**src/rtl/game_state_ctrl.sv**
```systemverilog
// Round/match sequencer for the light-cycle game. It drives the game state, score reset,
// reposition pulses, the freeze flag and the HUD countdown digit.
`timescale 1ns/1ps
module game_state_ctrl #(
  parameter int unsigned COUNTDOWN_FRAMES = 180,
  parameter int unsigned PAUSE_FRAMES     = 120,
  parameter int unsigned FRAMES_PER_DIGIT = 60
) (
  input  logic       Clk,
  input  logic       Reset_n,
  input  logic       frame_clk,
  input  logic       start_key,
  input  logic       reset_round,
  input  logic       Blue_W,
  input  logic       Red_W,
  output logic [2:0] Game_State,
  output logic       Reset_Score,
  output logic       round_pos_rst,
  output logic       freeze,
  output logic [1:0] countdown,
  output logic [1:0] winner
);

  localparam int unsigned MaxFrames =
      (COUNTDOWN_FRAMES > PAUSE_FRAMES) ? COUNTDOWN_FRAMES : PAUSE_FRAMES;
  localparam int unsigned CntW      = $clog2(MaxFrames) + 1;
  localparam int unsigned Digit2Lim = 2 * FRAMES_PER_DIGIT;
  localparam logic [CntW-1:0] CntMax = '1;

  typedef enum logic [2:0] {
    StTitle     = 3'd0,
    StReady     = 3'd1,
    StPlay      = 3'd2,
    StRoundOver = 3'd3,
    StGameOver  = 3'd4
  } state_e;

  state_e          state_q, state_d;
  logic [CntW-1:0] count_q, count_d, count_inc;
  logic [2:0]      frame_sync_q, key_sync_q;
  logic            frame_tick, start_evt;
  logic            pos_rst_q, pos_rst_d;
  logic            freeze_q, freeze_d;
  logic            reset_score_q, reset_score_d;
  logic [1:0]      countdown_q, countdown_d;
  logic [1:0]      winner_q, winner_d;

  // Bits [1:0] synchronise the level; bit 2 is the previous synchronised value for edge detection.
  always_ff @(posedge Clk or negedge Reset_n) begin
    if (!Reset_n) begin
      frame_sync_q <= '0;
      key_sync_q   <= '0;
    end else begin
      frame_sync_q <= {frame_sync_q[1:0], frame_clk};
      key_sync_q   <= {key_sync_q[1:0], start_key};
    end
  end

  assign frame_tick = frame_sync_q[1] & ~frame_sync_q[2];
  assign start_evt  = key_sync_q[1] & ~key_sync_q[2];

  always_comb begin
    count_inc = count_q;
    if (frame_tick && (count_q != CntMax)) begin
      count_inc = count_q + CntW'(1);
    end
  end

  always_comb begin
    state_d   = state_q;
    pos_rst_d = 1'b0;
    winner_d  = winner_q;
    case (state_q)
      StTitle: begin
        if (start_evt) begin
          state_d   = StReady;
          pos_rst_d = 1'b1;
          winner_d  = 2'b00;
        end
      end
      StReady: begin
        if (32'(count_inc) >= COUNTDOWN_FRAMES) begin
          state_d = StPlay;
        end
      end
      StPlay: begin
        if (Blue_W || Red_W) begin
          state_d  = StGameOver;
          winner_d = {Red_W, Blue_W};
        end else if (reset_round) begin
          state_d = StRoundOver;
        end
      end
      StRoundOver: begin
        // The deciding crash raises the win flag one cycle after reset_round.
        if (Blue_W || Red_W) begin
          state_d  = StGameOver;
          winner_d = {Red_W, Blue_W};
        end else if (32'(count_inc) >= PAUSE_FRAMES) begin
          state_d   = StReady;
          pos_rst_d = 1'b1;
        end
      end
      StGameOver: begin
        if (start_evt) begin
          state_d = StTitle;
        end
      end
      default: state_d = StTitle;
    endcase

    count_d = (state_d != state_q) ? '0 : count_inc;

    freeze_d      = (state_d != StPlay);
    reset_score_d = (state_d == StTitle);
    countdown_d   = 2'd0;
    if (state_d == StReady) begin
      if (32'(count_d) >= Digit2Lim) begin
        countdown_d = 2'd1;
      end else if (32'(count_d) >= FRAMES_PER_DIGIT) begin
        countdown_d = 2'd2;
      end else begin
        countdown_d = 2'd3;
      end
    end
  end

  always_ff @(posedge Clk or negedge Reset_n) begin
    if (!Reset_n) begin
      state_q       <= StTitle;
      count_q       <= '0;
      pos_rst_q     <= 1'b0;
      freeze_q      <= 1'b1;
      reset_score_q <= 1'b1;
      countdown_q   <= 2'd0;
      winner_q      <= 2'b00;
    end else begin
      state_q       <= state_d;
      count_q       <= count_d;
      pos_rst_q     <= pos_rst_d;
      freeze_q      <= freeze_d;
      reset_score_q <= reset_score_d;
      countdown_q   <= countdown_d;
      winner_q      <= winner_d;
    end
  end

  assign Game_State    = state_q;
  assign Reset_Score   = reset_score_q;
  assign round_pos_rst = pos_rst_q;
  assign freeze        = freeze_q;
  assign countdown     = countdown_q;
  assign winner        = winner_q;

endmodule

```
**config.mk**
```make
export PLATFORM = ihp-sg13g2
export DESIGN_NAME = game_state_ctrl
export DESIGN_NICKNAME = d
export VERILOG_FILES = /design/src/rtl/game_state_ctrl.sv
export SDC_FILE = /design/constraint.sdc
export NUM_CORES = 1
export LEC_CHECK = 0
export BUFFER_PORTS_ARGS = -buffer_cell sg13g2_buf_4
export CORE_MARGIN = 20
export CORE_UTILIZATION = 58
export DETAILED_ROUTE_END_ITERATION = 10
export PLACE_DENSITY = 0.85
export SYNTH_ARGS = -nofsm -noshare
export SYNTH_HDL_FRONTEND = slang
export SYNTH_SLANG_ARGS = --single-unit
```
**constraint.sdc**
```tcl
create_clock -name Clk -period 3.05 [get_ports Clk]
set_input_delay 0.61 -clock Clk [delete_from_list [all_inputs] [get_ports Clk]]
set_output_delay 0.61 -clock Clk [all_outputs]
set_load 0.005 [all_outputs]
```
After elaboration in Yosys (flattened, before gate mapping)
Cells that the tools add are included.
- flip-flop bits (word level): 25
- output and inout bits: 10
- logic and storage cells: 55
- add/sub/neg operators: 1
- magnitude comparators: 4
- equality and inequality tests: 10
- muxes and demuxes: 20
- bitwise operators: 4
- reductions and logical operators: 7
- operators with widths (kind ; number):
    3-bit two-way mux ; 7
    9-bit by 7-bit greater-or-equal comparator with 1-bit output, second input constant ; 2
    9-bit two-way mux ; 2
    3-bit case mux with 5 select lines ; 1
    9-bit by 1-bit adder with 9-bit output, second input constant ; 1
    9-bit by 6-bit greater-or-equal comparator with 1-bit output, second input constant ; 1
    9-bit by 8-bit greater-or-equal comparator with 1-bit output, second input constant ; 1
    9-bit inequality test, second input constant ; 1
    2-bit two-way mux ; 4
    3-bit by 1-bit == test with 1-bit output, second input constant ; 2
    3-bit by 2-bit == test with 1-bit output, second input constant ; 2
    3-bit logical NOT ; 2
    1-bit two-way mux ; 4
    2-bit case mux with 2 select lines ; 1
    3-bit == test, second input constant ; 1
    3-bit by 2-bit inequality test with 1-bit output, second input constant ; 1
    3-bit inequality test ; 1
    3-bit AND reduction ; 1
    1-bit AND ; 2
    2-bit by 1-bit inequality test with 1-bit output, second input constant ; 1
    2-bit inequality test, second input constant ; 1
    1-bit NOT ; 2
    1-bit case mux with 2 select lines ; 1
    2-bit nonzero test ; 1
    3 further kinds ; 3

Depth between registers and ports, before layout
Gate-level depths: netlist (run 1).
- word-level depth: 14
- mapped depth: 7

Least setup slack after synthesis (run 1)
OpenSTA, ideal clock, no wires.
- kind: in2reg
- start: input Blue_W
- end: register count_q[1]
- arrival time: 1227 ps
- data required time: 2932 ps
- path slack: 1705 ps
- stages: 6
- cell sequence: or3_1 a21oi_1 o21ai_1 a221oi_1 buf_2 and3_1
- word-level cells in the longest chain between the ends: 5
- elaborated cells between the ends (all ways): 6
- classes of those cells: 1 x eq/ne; 4 x mux; 1 x reduce/logical
- RTL lines (item ; RTL line ; RTL):
    from (decl) ; 14 ; input logic Blue_W,
    1-bit logical OR * ; 87, 96 ;
    3-bit two-way mux, on equally long branches ; 96, 87 ;
    3-bit case mux with 5 select lines * ; 73 ; case (state_q)
    3-bit inequality test * ; 112 ; count_d = (state_d != state_q) ? '0 : count_inc;
    9-bit two-way mux * ; 112 ;
    via count_d[1] ; 39 ; logic [CntW-1:0] count_q, count_d, count_inc;
    to (signal assigned) ; 139 ; count_q <= count_d;
    to (decl) ; 39 ;
Mark *: on every way through the listed nets, which the timed path passes. The rest lies on a longest branch.
A chain may end at the register's enable or synchronous reset.

Worst setup path after layout (run 1)
- start: register count_q[0]
- end: register countdown_q[1] (netlist: countdown[1])
- word-level cells in the longest chain between the ends: 12
- elaborated cells between the ends (all ways): 16
- classes of those cells: 1 x add/sub; 3 x order compare; 3 x eq/ne; 8 x mux; 1 x reduce/logical
- RTL lines (item ; RTL line ; RTL):
    parallel branches: the longest is 2 deep, another holds 9-bit by 1-bit adder with 9-bit output ; -- ;
    9-bit two-way mux * ; 64 ; if (frame_tick && (count_q != CntMax)) begin
    9-bit by 7-bit greater-or-equal comparator with 1-bit output ; 99 ; end else if (32'(count_inc) >= PAUSE_FRAMES) begin
    3-bit two-way mux ; 99 ;
    3-bit two-way mux ; 96 ; if (Blue_W || Red_W) begin
    3-bit case mux with 5 select lines ; 73 ;
    3-bit inequality test ; 112 ;
    9-bit two-way mux ; 112 ;
    9-bit by 7-bit greater-or-equal comparator with 1-bit output ; 118 ; if (32'(count_d) >= Digit2Lim) begin
    2-bit two-way mux ; 118 ;
    2-bit two-way mux * ; 117 ; if (state_d == StReady) begin
    via countdown_d[1] ; 45 ; logic [1:0] countdown_q, countdown_d;
    to (signal assigned) ; 143 ; countdown_q <= countdown_d;
    to (decl) ; 45 ;
Mark *: on every way through the listed nets, which the timed path passes.

==> results of run 1 <==
==> flip-flops by register name, summed over array words and instances (netlist names) <==
signal	cells
count_q	9
Game_State	3
frame_sync_q	3
key_sync_q	3
countdown	2
winner	2
Reset_Score	1
freeze	1
round_pos_rst	1
==> through the flow <==
step	cell area, um^2	utilization [%]
2_1_floorplan	2400	-
6_report	2690	69.8
3_3_place_gp	2630	68.2
4_1_cts	2690	69.8
5_1_grt	2690	69.8
3_5_place_dp	2630	68.2
==> power by group <==
part | internal, mW | switching (mW) | total [mW]
Clock | 0.0359 | 0.0663 | 0.102
Combinational | 0.0548 | 0.0609 | 0.116
Sequential | 0.483 | 0.0284 | 0.511
Total | 0.573 | 0.156 | 0.729
==> cell usage in the layout (no fill, tap or decap), types with 5 or more instances in the layout <==
cell type,netlist,layout
nand2_1,13,13
buf_4,0,16
nor3_1,6,6
inv_1,7,10
nor2_1,12,12
or2_1,5,5
dfrbpq_1,25,25
o21ai_1,12,12
a21oi_1,11,11
buf_1,0,6
and2_1,12,12
buf_2,2,5
==> path summary, 6_finish.rpt <==
| path | startpoint | to | slack (ns) |
|---|---|---|---|
| worst max-delay path | count_q[0] | countdown[1] | 1.55 |
| worst min-delay path | frame_sync_q[0] | frame_sync_q[1] | 0.20 |
| worst max register to register | count_q[0] | countdown[1] | 1.55 |
| worst min register to register | frame_sync_q[0] | frame_sync_q[1] | 0.20 |
| max in group asynchronous | Reset_n | winner[1] | 1.97 |
| min in group asynchronous | Reset_n | count_q[5] | 0.60 |
==> kinds of logic after synthesis <==
| group | Yosys count | synth area share (%) |
|---|---|---|
| compound gates | 29 | 12.2 |
| mux | 2 | 1.66 |
| buf+inv | 10 | 3.33 |
| simple gates | 79 | 30.6 |
| flops | 25 | 51.1 |
| xor+xnor | 2 | 1.21 |
==> routing by layer <==
layer	vias up	global-route usage, %
Metal1	582	-
Metal2	481	14.6
Metal3	51	8.47
Metal4	2	0
Metal5	-	0
==> cell type report <==
| type | count | area share, % |
|---|---|---|
| Clock inverter | 3 | 0.606 |
| Clock buffer | 5 | 1.68 |
| Timing Repair Buffer | 22 | 10.2 |
| Multi-Input combinational cell | 112 | 40.6 |
| Sequential cell | 25 | 45.5 |
| Inverter | 7 | 1.41 |
==> worst max-delay path, cell delays in order, from the launching register on <==
cell	delay (ns)
dfrbpq_1	0.24
nand3_1	0.19
nor3_1	0.28
mux2_2	0.25
or4_1	0.23
a221oi_1	0.17
==> results.toml, run 1 <==
[timing]
drv_fanout = 0
rsz0062_at_grt = "false"
fin_crit_sh_pct = 49.1
hold_ws_ns = 0.204
worstMarginPinSlew_ns = 0.274
setup_slack_ns = 1.55
post-route-min-period_ns = 1.50
slew_headroom_pct = 89.1
finalSetupTns_ns = 0
hold_violations = 0
timing.fmax_mhz = 667
clock-skew-final_ns = 0.00557
setup_viol = 0
drv_slew = 0

[finish]
fill_cells = 173
area_delta_synth_final_pct = 12.3
fin_nets = 180
multi_input_area_um2 = 1090
drive_above_1_share_pct = 14.4
diodes = 0
layoutNonFillerInstCount = 174
area.sequential_um2 = 1220

[global_routing]
antenna_found_initial = 0
grt_pass1_wl_mm = 6.69
grt_pass1_vias = 1093
grt_max_degree = 9
grt_remaining_overflow = 0
grt_usage_pct = 5.57

[routing]
vias = 1116
wl_metal4_um = 275
routed_wirelength_mm = 4.00
postRouteAntennaNets = 0
metal3WireLength_mm = 1.72
drtIter0Drc = 128
drc = 0
wl_per_cell_um = 23.0
dr.pass1.iters = 4
topRoutingLayerUsed = "Metal5"
viasPerCell = 6.41
wl_metal2_mm = 2.00

[logic_synthesis]
ys_top_cells_by_area = "dfrbpq_1 51%, and2_1 4.5%, o21ai_1 4.5%"
ys_seq_area_share_pct = 51.1
syn_nets = 154
synth_most_common_cell = "dfrbpq_1"
synth_flop_cell = "dfrbpq_1"
avgSynthCellArea_um2 = 16.3
synth_top_cell_area_share_pct = 51.1
ys_seq_elements = 25
synthCells = 147
synth_common_cells = "25 x dfrbpq_1, 13 x nand2_1, 12 x and2_1, 12 x nor2_1, 12 x o21ai_1"
yosysUniqueCellTypes = 26
synth_top_area_cell = "dfrbpq_1"
ys_warn_count = 1
synth_area_um2 = 2400

[critical_path]
r2r_cells = 5
cp.required_ns = 3.11
cp.arrival_ns = 1.56
critPathKind = "flip-flop to flip-flop"
endpoint_kind = "flip-flop"
start_kind = "flip-flop"
critPathMaxFanout = 5

[clock_network]
cts_tree = "built"
ctsResizeCount = 0
cts_made_buffers = 5
clk_latency_ns = 0.20
postCtsSetupBuffers = 0
cts_hold_buf = 0
cts.path.max_buffers = 2
cts.clk_slew.worst_paths_ns = 0.07
cts_max_level = 2
clock-sinks = 25
cts_root_buf = "buf_2"

[floorplanning]
core_um2 = 3860
n_tap_cell = 0
fp.dieW_um = 104
initial_core_util_pct = 62.1
rows = 16
io_pins = 17
die-area_um2 = 10900
fp.dieH_um = 104

[placement]
place_ws_ns = 1.41
place_hpwl_mm = 3.17
port_buffers = 16
place_inst = 166
finalWeightedCongestion = 0.485

[pwr]
total_power_mw = 0.729
power.density_nw_per_um2 = 271
ir_worst_vdd_mv = 2.89
leakage_nw = 90.3

[min_path]
min_path_type = "flip-flop to flip-flop"
min_path_cells = 0

[status]
outcome = "completed"

[flow_run]
maxCapViolCount = 0
(Power assumes the default switching activity.)
==> run 2, diff against run 1 <==
ABC_AREA = 1   (was unset)
CORE_UTILIZATION = 56   (was 58)
PLACE_DENSITY = 0.83   (was 0.85)
clock period = 1.5 ns   (was 3.05 ns; I/O delays follow)
==> results.toml, run 2 <==
[min_path]
min_path_type = "input pin to flip-flop"
min_path_cells = 1

[clock_network]
cts_tree = "built"
clock-sinks = 25
cts_root_buf = "buf_2"
cts.path.max_buffers = 2
cts_max_level = 2
clk_latency_ns = 0.21
cts_made_buffers = 5
cts_hold_buf = 0
cts.clk_slew.worst_paths_ns = 0.08

[global_routing]
grt_remaining_overflow = 0
grt_pass1_vias = 1042
grt_usage_pct = 5.86
antenna_found_initial = 0
grt_pass1_wl_mm = 6.56
grt_max_degree = 9

[pwr]
leakage_nw = 66.7
ir_worst_vdd_mv = 4.28
p_seq_share_pct = 64.1
internal_power_mw = 1.32
p_sw_share_pct = 22.9
combPwrFrac_pct = 23.5
netSwitchingPower_mw = 0.392
power.density_nw_per_um2 = 619
p_clk_share_pct = 12.4

[logic_synthesis]
ys_top_cells_by_area = "dfrbpq_1 57%, nand2_1 7.8%, inv_1 6.8%"
ys_warn_count = 1
synth_top_area_cell = "dfrbpq_1"
synthCells = 142
yosysUniqueCellTypes = 19
synth_most_common_cell = "inv_1"
ys_seq_elements = 25
synth_common_cells = "27 x inv_1, 25 x dfrbpq_1, 23 x nand2_1"
avgSynthCellArea_um2 = 15.2
synth_top_cell_area_share_pct = 56.9
ys_seq_area_share_pct = 56.9
syn_nets = 149
synth_flop_cell = "dfrbpq_1"
synth_area_um2 = 2150

[placement]
port_buffers = 16
place_hpwl_mm = 2.91
placed_cell_area_um2 = 2410
finalWeightedCongestion = 0.521

[timing]
drv_fanout = 0
setup_slack_ns = -0.209
fin_crit_sh_pct = 114
rsz0062_at_grt = "true"
post-route-min-period_ns = 1.71
finalSetupTns_ns = -1.81
drv_slew = 0
hold_violations = 0
timing.fmax_mhz = 585
worstMarginPinSlew_ns = 0.234
setup_viol = 13
clock-skew-final_ns = 0.0135
hold_ws_ns = 0.183
slew_headroom_pct = 90.7

[routing]
postRouteAntennaNets = 0
drtIter0Drc = 113
viasPerCell = 5.96
drc = 0
wl_per_cell_um = 23.3
vias = 1175
dr.pass1.iters = 4
routed_wirelength_mm = 4.60

[critical_path]
r2r_cells = 15
cp_top_family = "simple AND/OR/NAND/NOR gates"
cp.arrival_ns = 1.79
critPathMaxFanout = 6
cpMostUsedCell = "nand3_1"
cp.buffers_inverters = 2
path_cells = "nand2_2 -> nor2b_2 -> nand3_1 -> and2_2 -> nand2_2 -> xnor2_1 -> nand2_1 -> nand3_1 -> nand3_1 -> inv_2 -> nor2_2 -> inv_4 -> nor2_2 -> nor2_1 -> a21oi_1"
endpoint_kind = "flip-flop"
critPathKind = "flip-flop to flip-flop"
start_kind = "flip-flop"
cp.required_ns = 1.58
crit_path_top_delay_cell = "dfrbpq_2"
worst_path_largest_cell_delay_ns = 0.21
cp.depth = 15

[finish]
largest-register = "count_q"
area_delta_synth_final_pct = 28.4
fill_cells = 133
final_cell_area_um2 = 2770
final_common_cell = "buf_1"
multi_input_area_um2 = 838
largest_reg_flops = 9
diodes = 0
area.sequential_um2 = 1230
layout_common_cells = "29 x buf_1, 27 x inv_1, 20 x dfrbpq_1, 17 x nand2_1, 16 x buf_4"
fin_nets = 203
drive_above_1_share_pct = 28.4

[status]
violations = "setup timing"
outcome = "complete, but fails checks"

[flow_run]
maxCapViolCount = 0

[floorplanning]
fp.dieH_um = 102
n_tap_cell = 0
die-area_um2 = 10400
core_um2 = 3480
io_pins = 17
initial_core_util_pct = 61.8
fp.dieW_um = 102
rows = 15
[run 2: area by class of cell]
type	instances	share of cell area, %
Clock buffer	5	1.64
Timing Repair Buffer	47	16.7
Inverter	29	6.17
Clock inverter	3	0.591
Multi-Input combinational cell	88	30.3
Sequential cell	25	44.6
[run 2: worst paths after layout]
path	start	to	slack (ns)
max in group asynchronous	Reset_n	countdown[1]	0.90
hold reg to reg	key_sync_q[0]	key_sync_q[1]	0.21
setup / recovery	count_q[4]	countdown[0]	-0.21
hold / removal	frame_clk	frame_sync_q[0]	0.18
setup reg to reg	count_q[4]	countdown[0]	-0.21
min in group asynchronous	Reset_n	round_pos_rst	0.30
[run 2: cell families after synthesis]
logic type                count (synthesis)  share of synthesized area, %
DFF                                      25                          56.9
AOI/OAI and AO/OA                        16                          6.74
buffers and inverters                    29                          7.67
xor gates and xnor gates                  1                         0.674
and+or+nand+nor                          71                          28.1
[run 2: worst reg2reg max path, stage by stage (launching register included)]
cell      delay (ns)
dfrbpq_2        0.21
nand2_2         0.06
nor2b_2         0.08
nand3_1         0.19
and2_2          0.15
nand2_2         0.06
xnor2_1         0.13
nand2_1         0.07
nand3_1         0.07
nand3_1         0.18
inv_2           0.08
nor2_2          0.07
inv_4           0.05
nor2_2          0.04
nor2_1          0.07
a21oi_1         0.07
[run 2: metal layers]
layer | GRT usage [%] | share of wire, % | wire length [um]
Metal5 | 0 | 0 | 0
Metal4 | 0.973 | 11 | 486
Metal3 | 7.78 | 36 | 1680
Metal2 | 15.9 | 53 | 2430
[run 2: power by group through the flow]
stage | sequential, mW | clock [mW] | combinational, mW
2_1_floorplan | 1.10 | 0 | 0.169
3_3_place_gp | 1.11 | 0 | 0.273
3_5_place_dp | 1.11 | 0 | 0.283
4_1_cts | 1.10 | 0.217 | 0.337
5_1_grt | 1.11 | 0.241 | 0.436
6_report | 1.10 | 0.212 | 0.402
[run 2: timing repair]
item | in CTS | in global routing
resized for setup | 10 | 16
pin swaps | 7 | 10
setup buffers | 17 | 10
setup endpoints to repair | 13 | 15
[run 2: stage by stage]
| stage | setup slack, ns | power, mW | utilization, % | instances |
|---|---|---|---|---|
| after CTS | -0.0423 | 1.65 | 75.6 | 187 |
| final | -0.209 | 1.71 | 79.4 | 197 |
| after global routing | -0.302 | 1.78 | 79.4 | 197 |
| after detailed placement | -0.151 | 1.40 | 69.3 | 162 |
| after global placement | 0.00874 | 1.38 | 69.3 | 162 |
| after floorplan | 0.138 | 1.27 | - | 142 |
==> run 3, diff against run 2 <==
clock period = 1.8 ns   (was 1.5 ns; I/O delays follow)
==> results.toml, run 3 (synthesis gave the netlist of run 2 again) <==
[status]
outcome = "completed"

[routing]
wl_per_cell_um = 19.2
dr.pass1.iters = 4
routed_wirelength_mm = 3.32
vias = 995
viasPerCell = 5.75
postRouteAntennaNets = 0
drc = 0
drtIter0Drc = 105

[clock_network]
cts.path.max_buffers = 2
clock-sinks = 25
cts.clk_slew.worst_paths_ns = 0.08
cts_hold_buf = 0
cts_made_buffers = 5
clk_latency_ns = 0.20
cts_max_level = 2
cts_root_buf = "buf_2"
cts_tree = "built"

[placement]
place_hpwl_mm = 2.61
finalWeightedCongestion = 0.525
port_buffers = 16
placed_cell_area_um2 = 2410

[timing]
finalSetupTns_ns = 0
worstMarginPinSlew_ns = 0.234
post-route-min-period_ns = 1.62
clock-skew-final_ns = 0.00875
timing.fmax_mhz = 618
drv_fanout = 0
setup_viol = 0
drv_slew = 0
slew_headroom_pct = 90.7
fin_crit_sh_pct = 89.9
hold_violations = 0

[global_routing]
grt_pass1_vias = 981
grt_remaining_overflow = 0
grt_usage_pct = 4.85
grt_max_degree = 9
antenna_found_initial = 0
grt-busiest-layer = "Metal2"
grt_pass1_wl_mm = 5.57
use_metal2_pct = 12.7
grt_use_metal3_pct = 7.34
use_metal4_pct = 0

[pwr]
leakage_nw = 75.6
ir_worst_vdd_mv = 5.14
power.density_nw_per_um2 = 532

[finish]
diodes = 0
largest_reg_flops = 9
largest-register = "count_q"
area_delta_synth_final_pct = 16.7
drive_above_1_share_pct = 20.8
final_common_cell = "inv_1"
fin_nets = 179
layout_common_cells = "30 x inv_1, 21 x dfrbpq_1, 21 x nand2_1, 16 x buf_4"
final_cell_area_um2 = 2510

[floorplanning]
fp.dieH_um = 102
core_um2 = 3480
io_pins = 17
initial_core_util_pct = 61.8
die-area_um2 = 10400
rows = 15
n_tap_cell = 0
fp.dieW_um = 102

[critical_path]
cp.buffers_inverters = 2
endpoint_kind = "flip-flop"
cp.arrival_ns = 1.69
cp.required_ns = 1.87
path_cells = "nand2_1 -> nor2_2 -> nand3_1 -> nand3_1 -> nand2b_1 -> nand2_1 -> nor2b_1 -> nand2_1 -> nand3_1 -> nand3_1 -> inv_2 -> nor2_2 -> inv_4 -> nor2_2 -> nor2_1 -> a21oi_1"
critPathMaxFanout = 8
crit_path_top_delay_cell = "dfrbpq_2"
cpMostUsedCell = "nand3_1"
start_kind = "flip-flop"
critPathKind = "flip-flop to flip-flop"
cp_top_family = "simple AND/OR/NAND/NOR gates"
worst_path_largest_cell_delay_ns = 0.21

[min_path]
min_path_type = "flip-flop to flip-flop"

[flow_run]
maxCapViolCount = 0
run 3: final timing paths:
path | end | depth (start not counted) | start | slack (ns)
min in group asynchronous | Reset_Score | 1 | Reset_n | 0.37
setup / recovery | countdown[0] | 16 | count_q[2] | 0.18
max in group asynchronous | count_q[1] | 2 | Reset_n | 1.13
hold reg to reg | key_sync_q[1] | 0 | key_sync_q[0] | 0.20
setup reg to reg | countdown[0] | 16 | count_q[2] | 0.18
hold / removal | key_sync_q[1] | 0 | key_sync_q[0] | 0.20
run 3: cell type report:
class,instances,area (um^2)
repair buffers,23,283
flip-flops and latches,25,1230
clock buffers,5,45.4
clock inverters,3,16.3
multi-input cells,88,771
fillers,167,971
inverters,29,165
run 3: layer usage:
layer   share of wire, %  routed length [um]
Metal5                 0                   0
Metal2                52                1730
Metal4               6.1                 201
Metal3                42                1380
run 3: stage by stage:
step                util [%]  setup WS (ns)  hold slack (ns)  std cells  total power [mW]
floorplan                  -          0.438            0.184        142              1.06
global placement        69.1          0.266            0.185        161              1.14
detailed placement      69.1          0.225            0.184        161              1.15
CTS                     70.9          0.161            0.206        169              1.32
global route            72.1       -0.00294            0.214        173              1.40
finish                  72.1          0.181            0.199        173              1.34
run 3: repair_timing:
item / 4_1_cts / 5_1_grt
gates resized for setup: 0 / 6
setup endpoints to repair: 0 / 1
setup buffers: 0 / 4
run 3: worst register-to-register path, stage delays in order (launching register included):
cell	delay, ns
dfrbpq_2	0.21
nand2_1	0.07
nor2_2	0.10
nand3_1	0.18
nand3_1	0.10
nand2b_1	0.08
nand2_1	0.07
nor2b_1	0.05
nand2_1	0.05
nand3_1	0.09
nand3_1	0.09
inv_2	0.05
nor2_2	0.09
inv_4	0.06
nor2_2	0.07
nor2_1	0.05
a21oi_1	0.08
run 3: where the power goes:
group	switching [mW]	internal, mW
Sequential	0.0430	0.879
Clock	0.112	0.0608
Combinational	0.122	0.121
Total	0.276	1.06
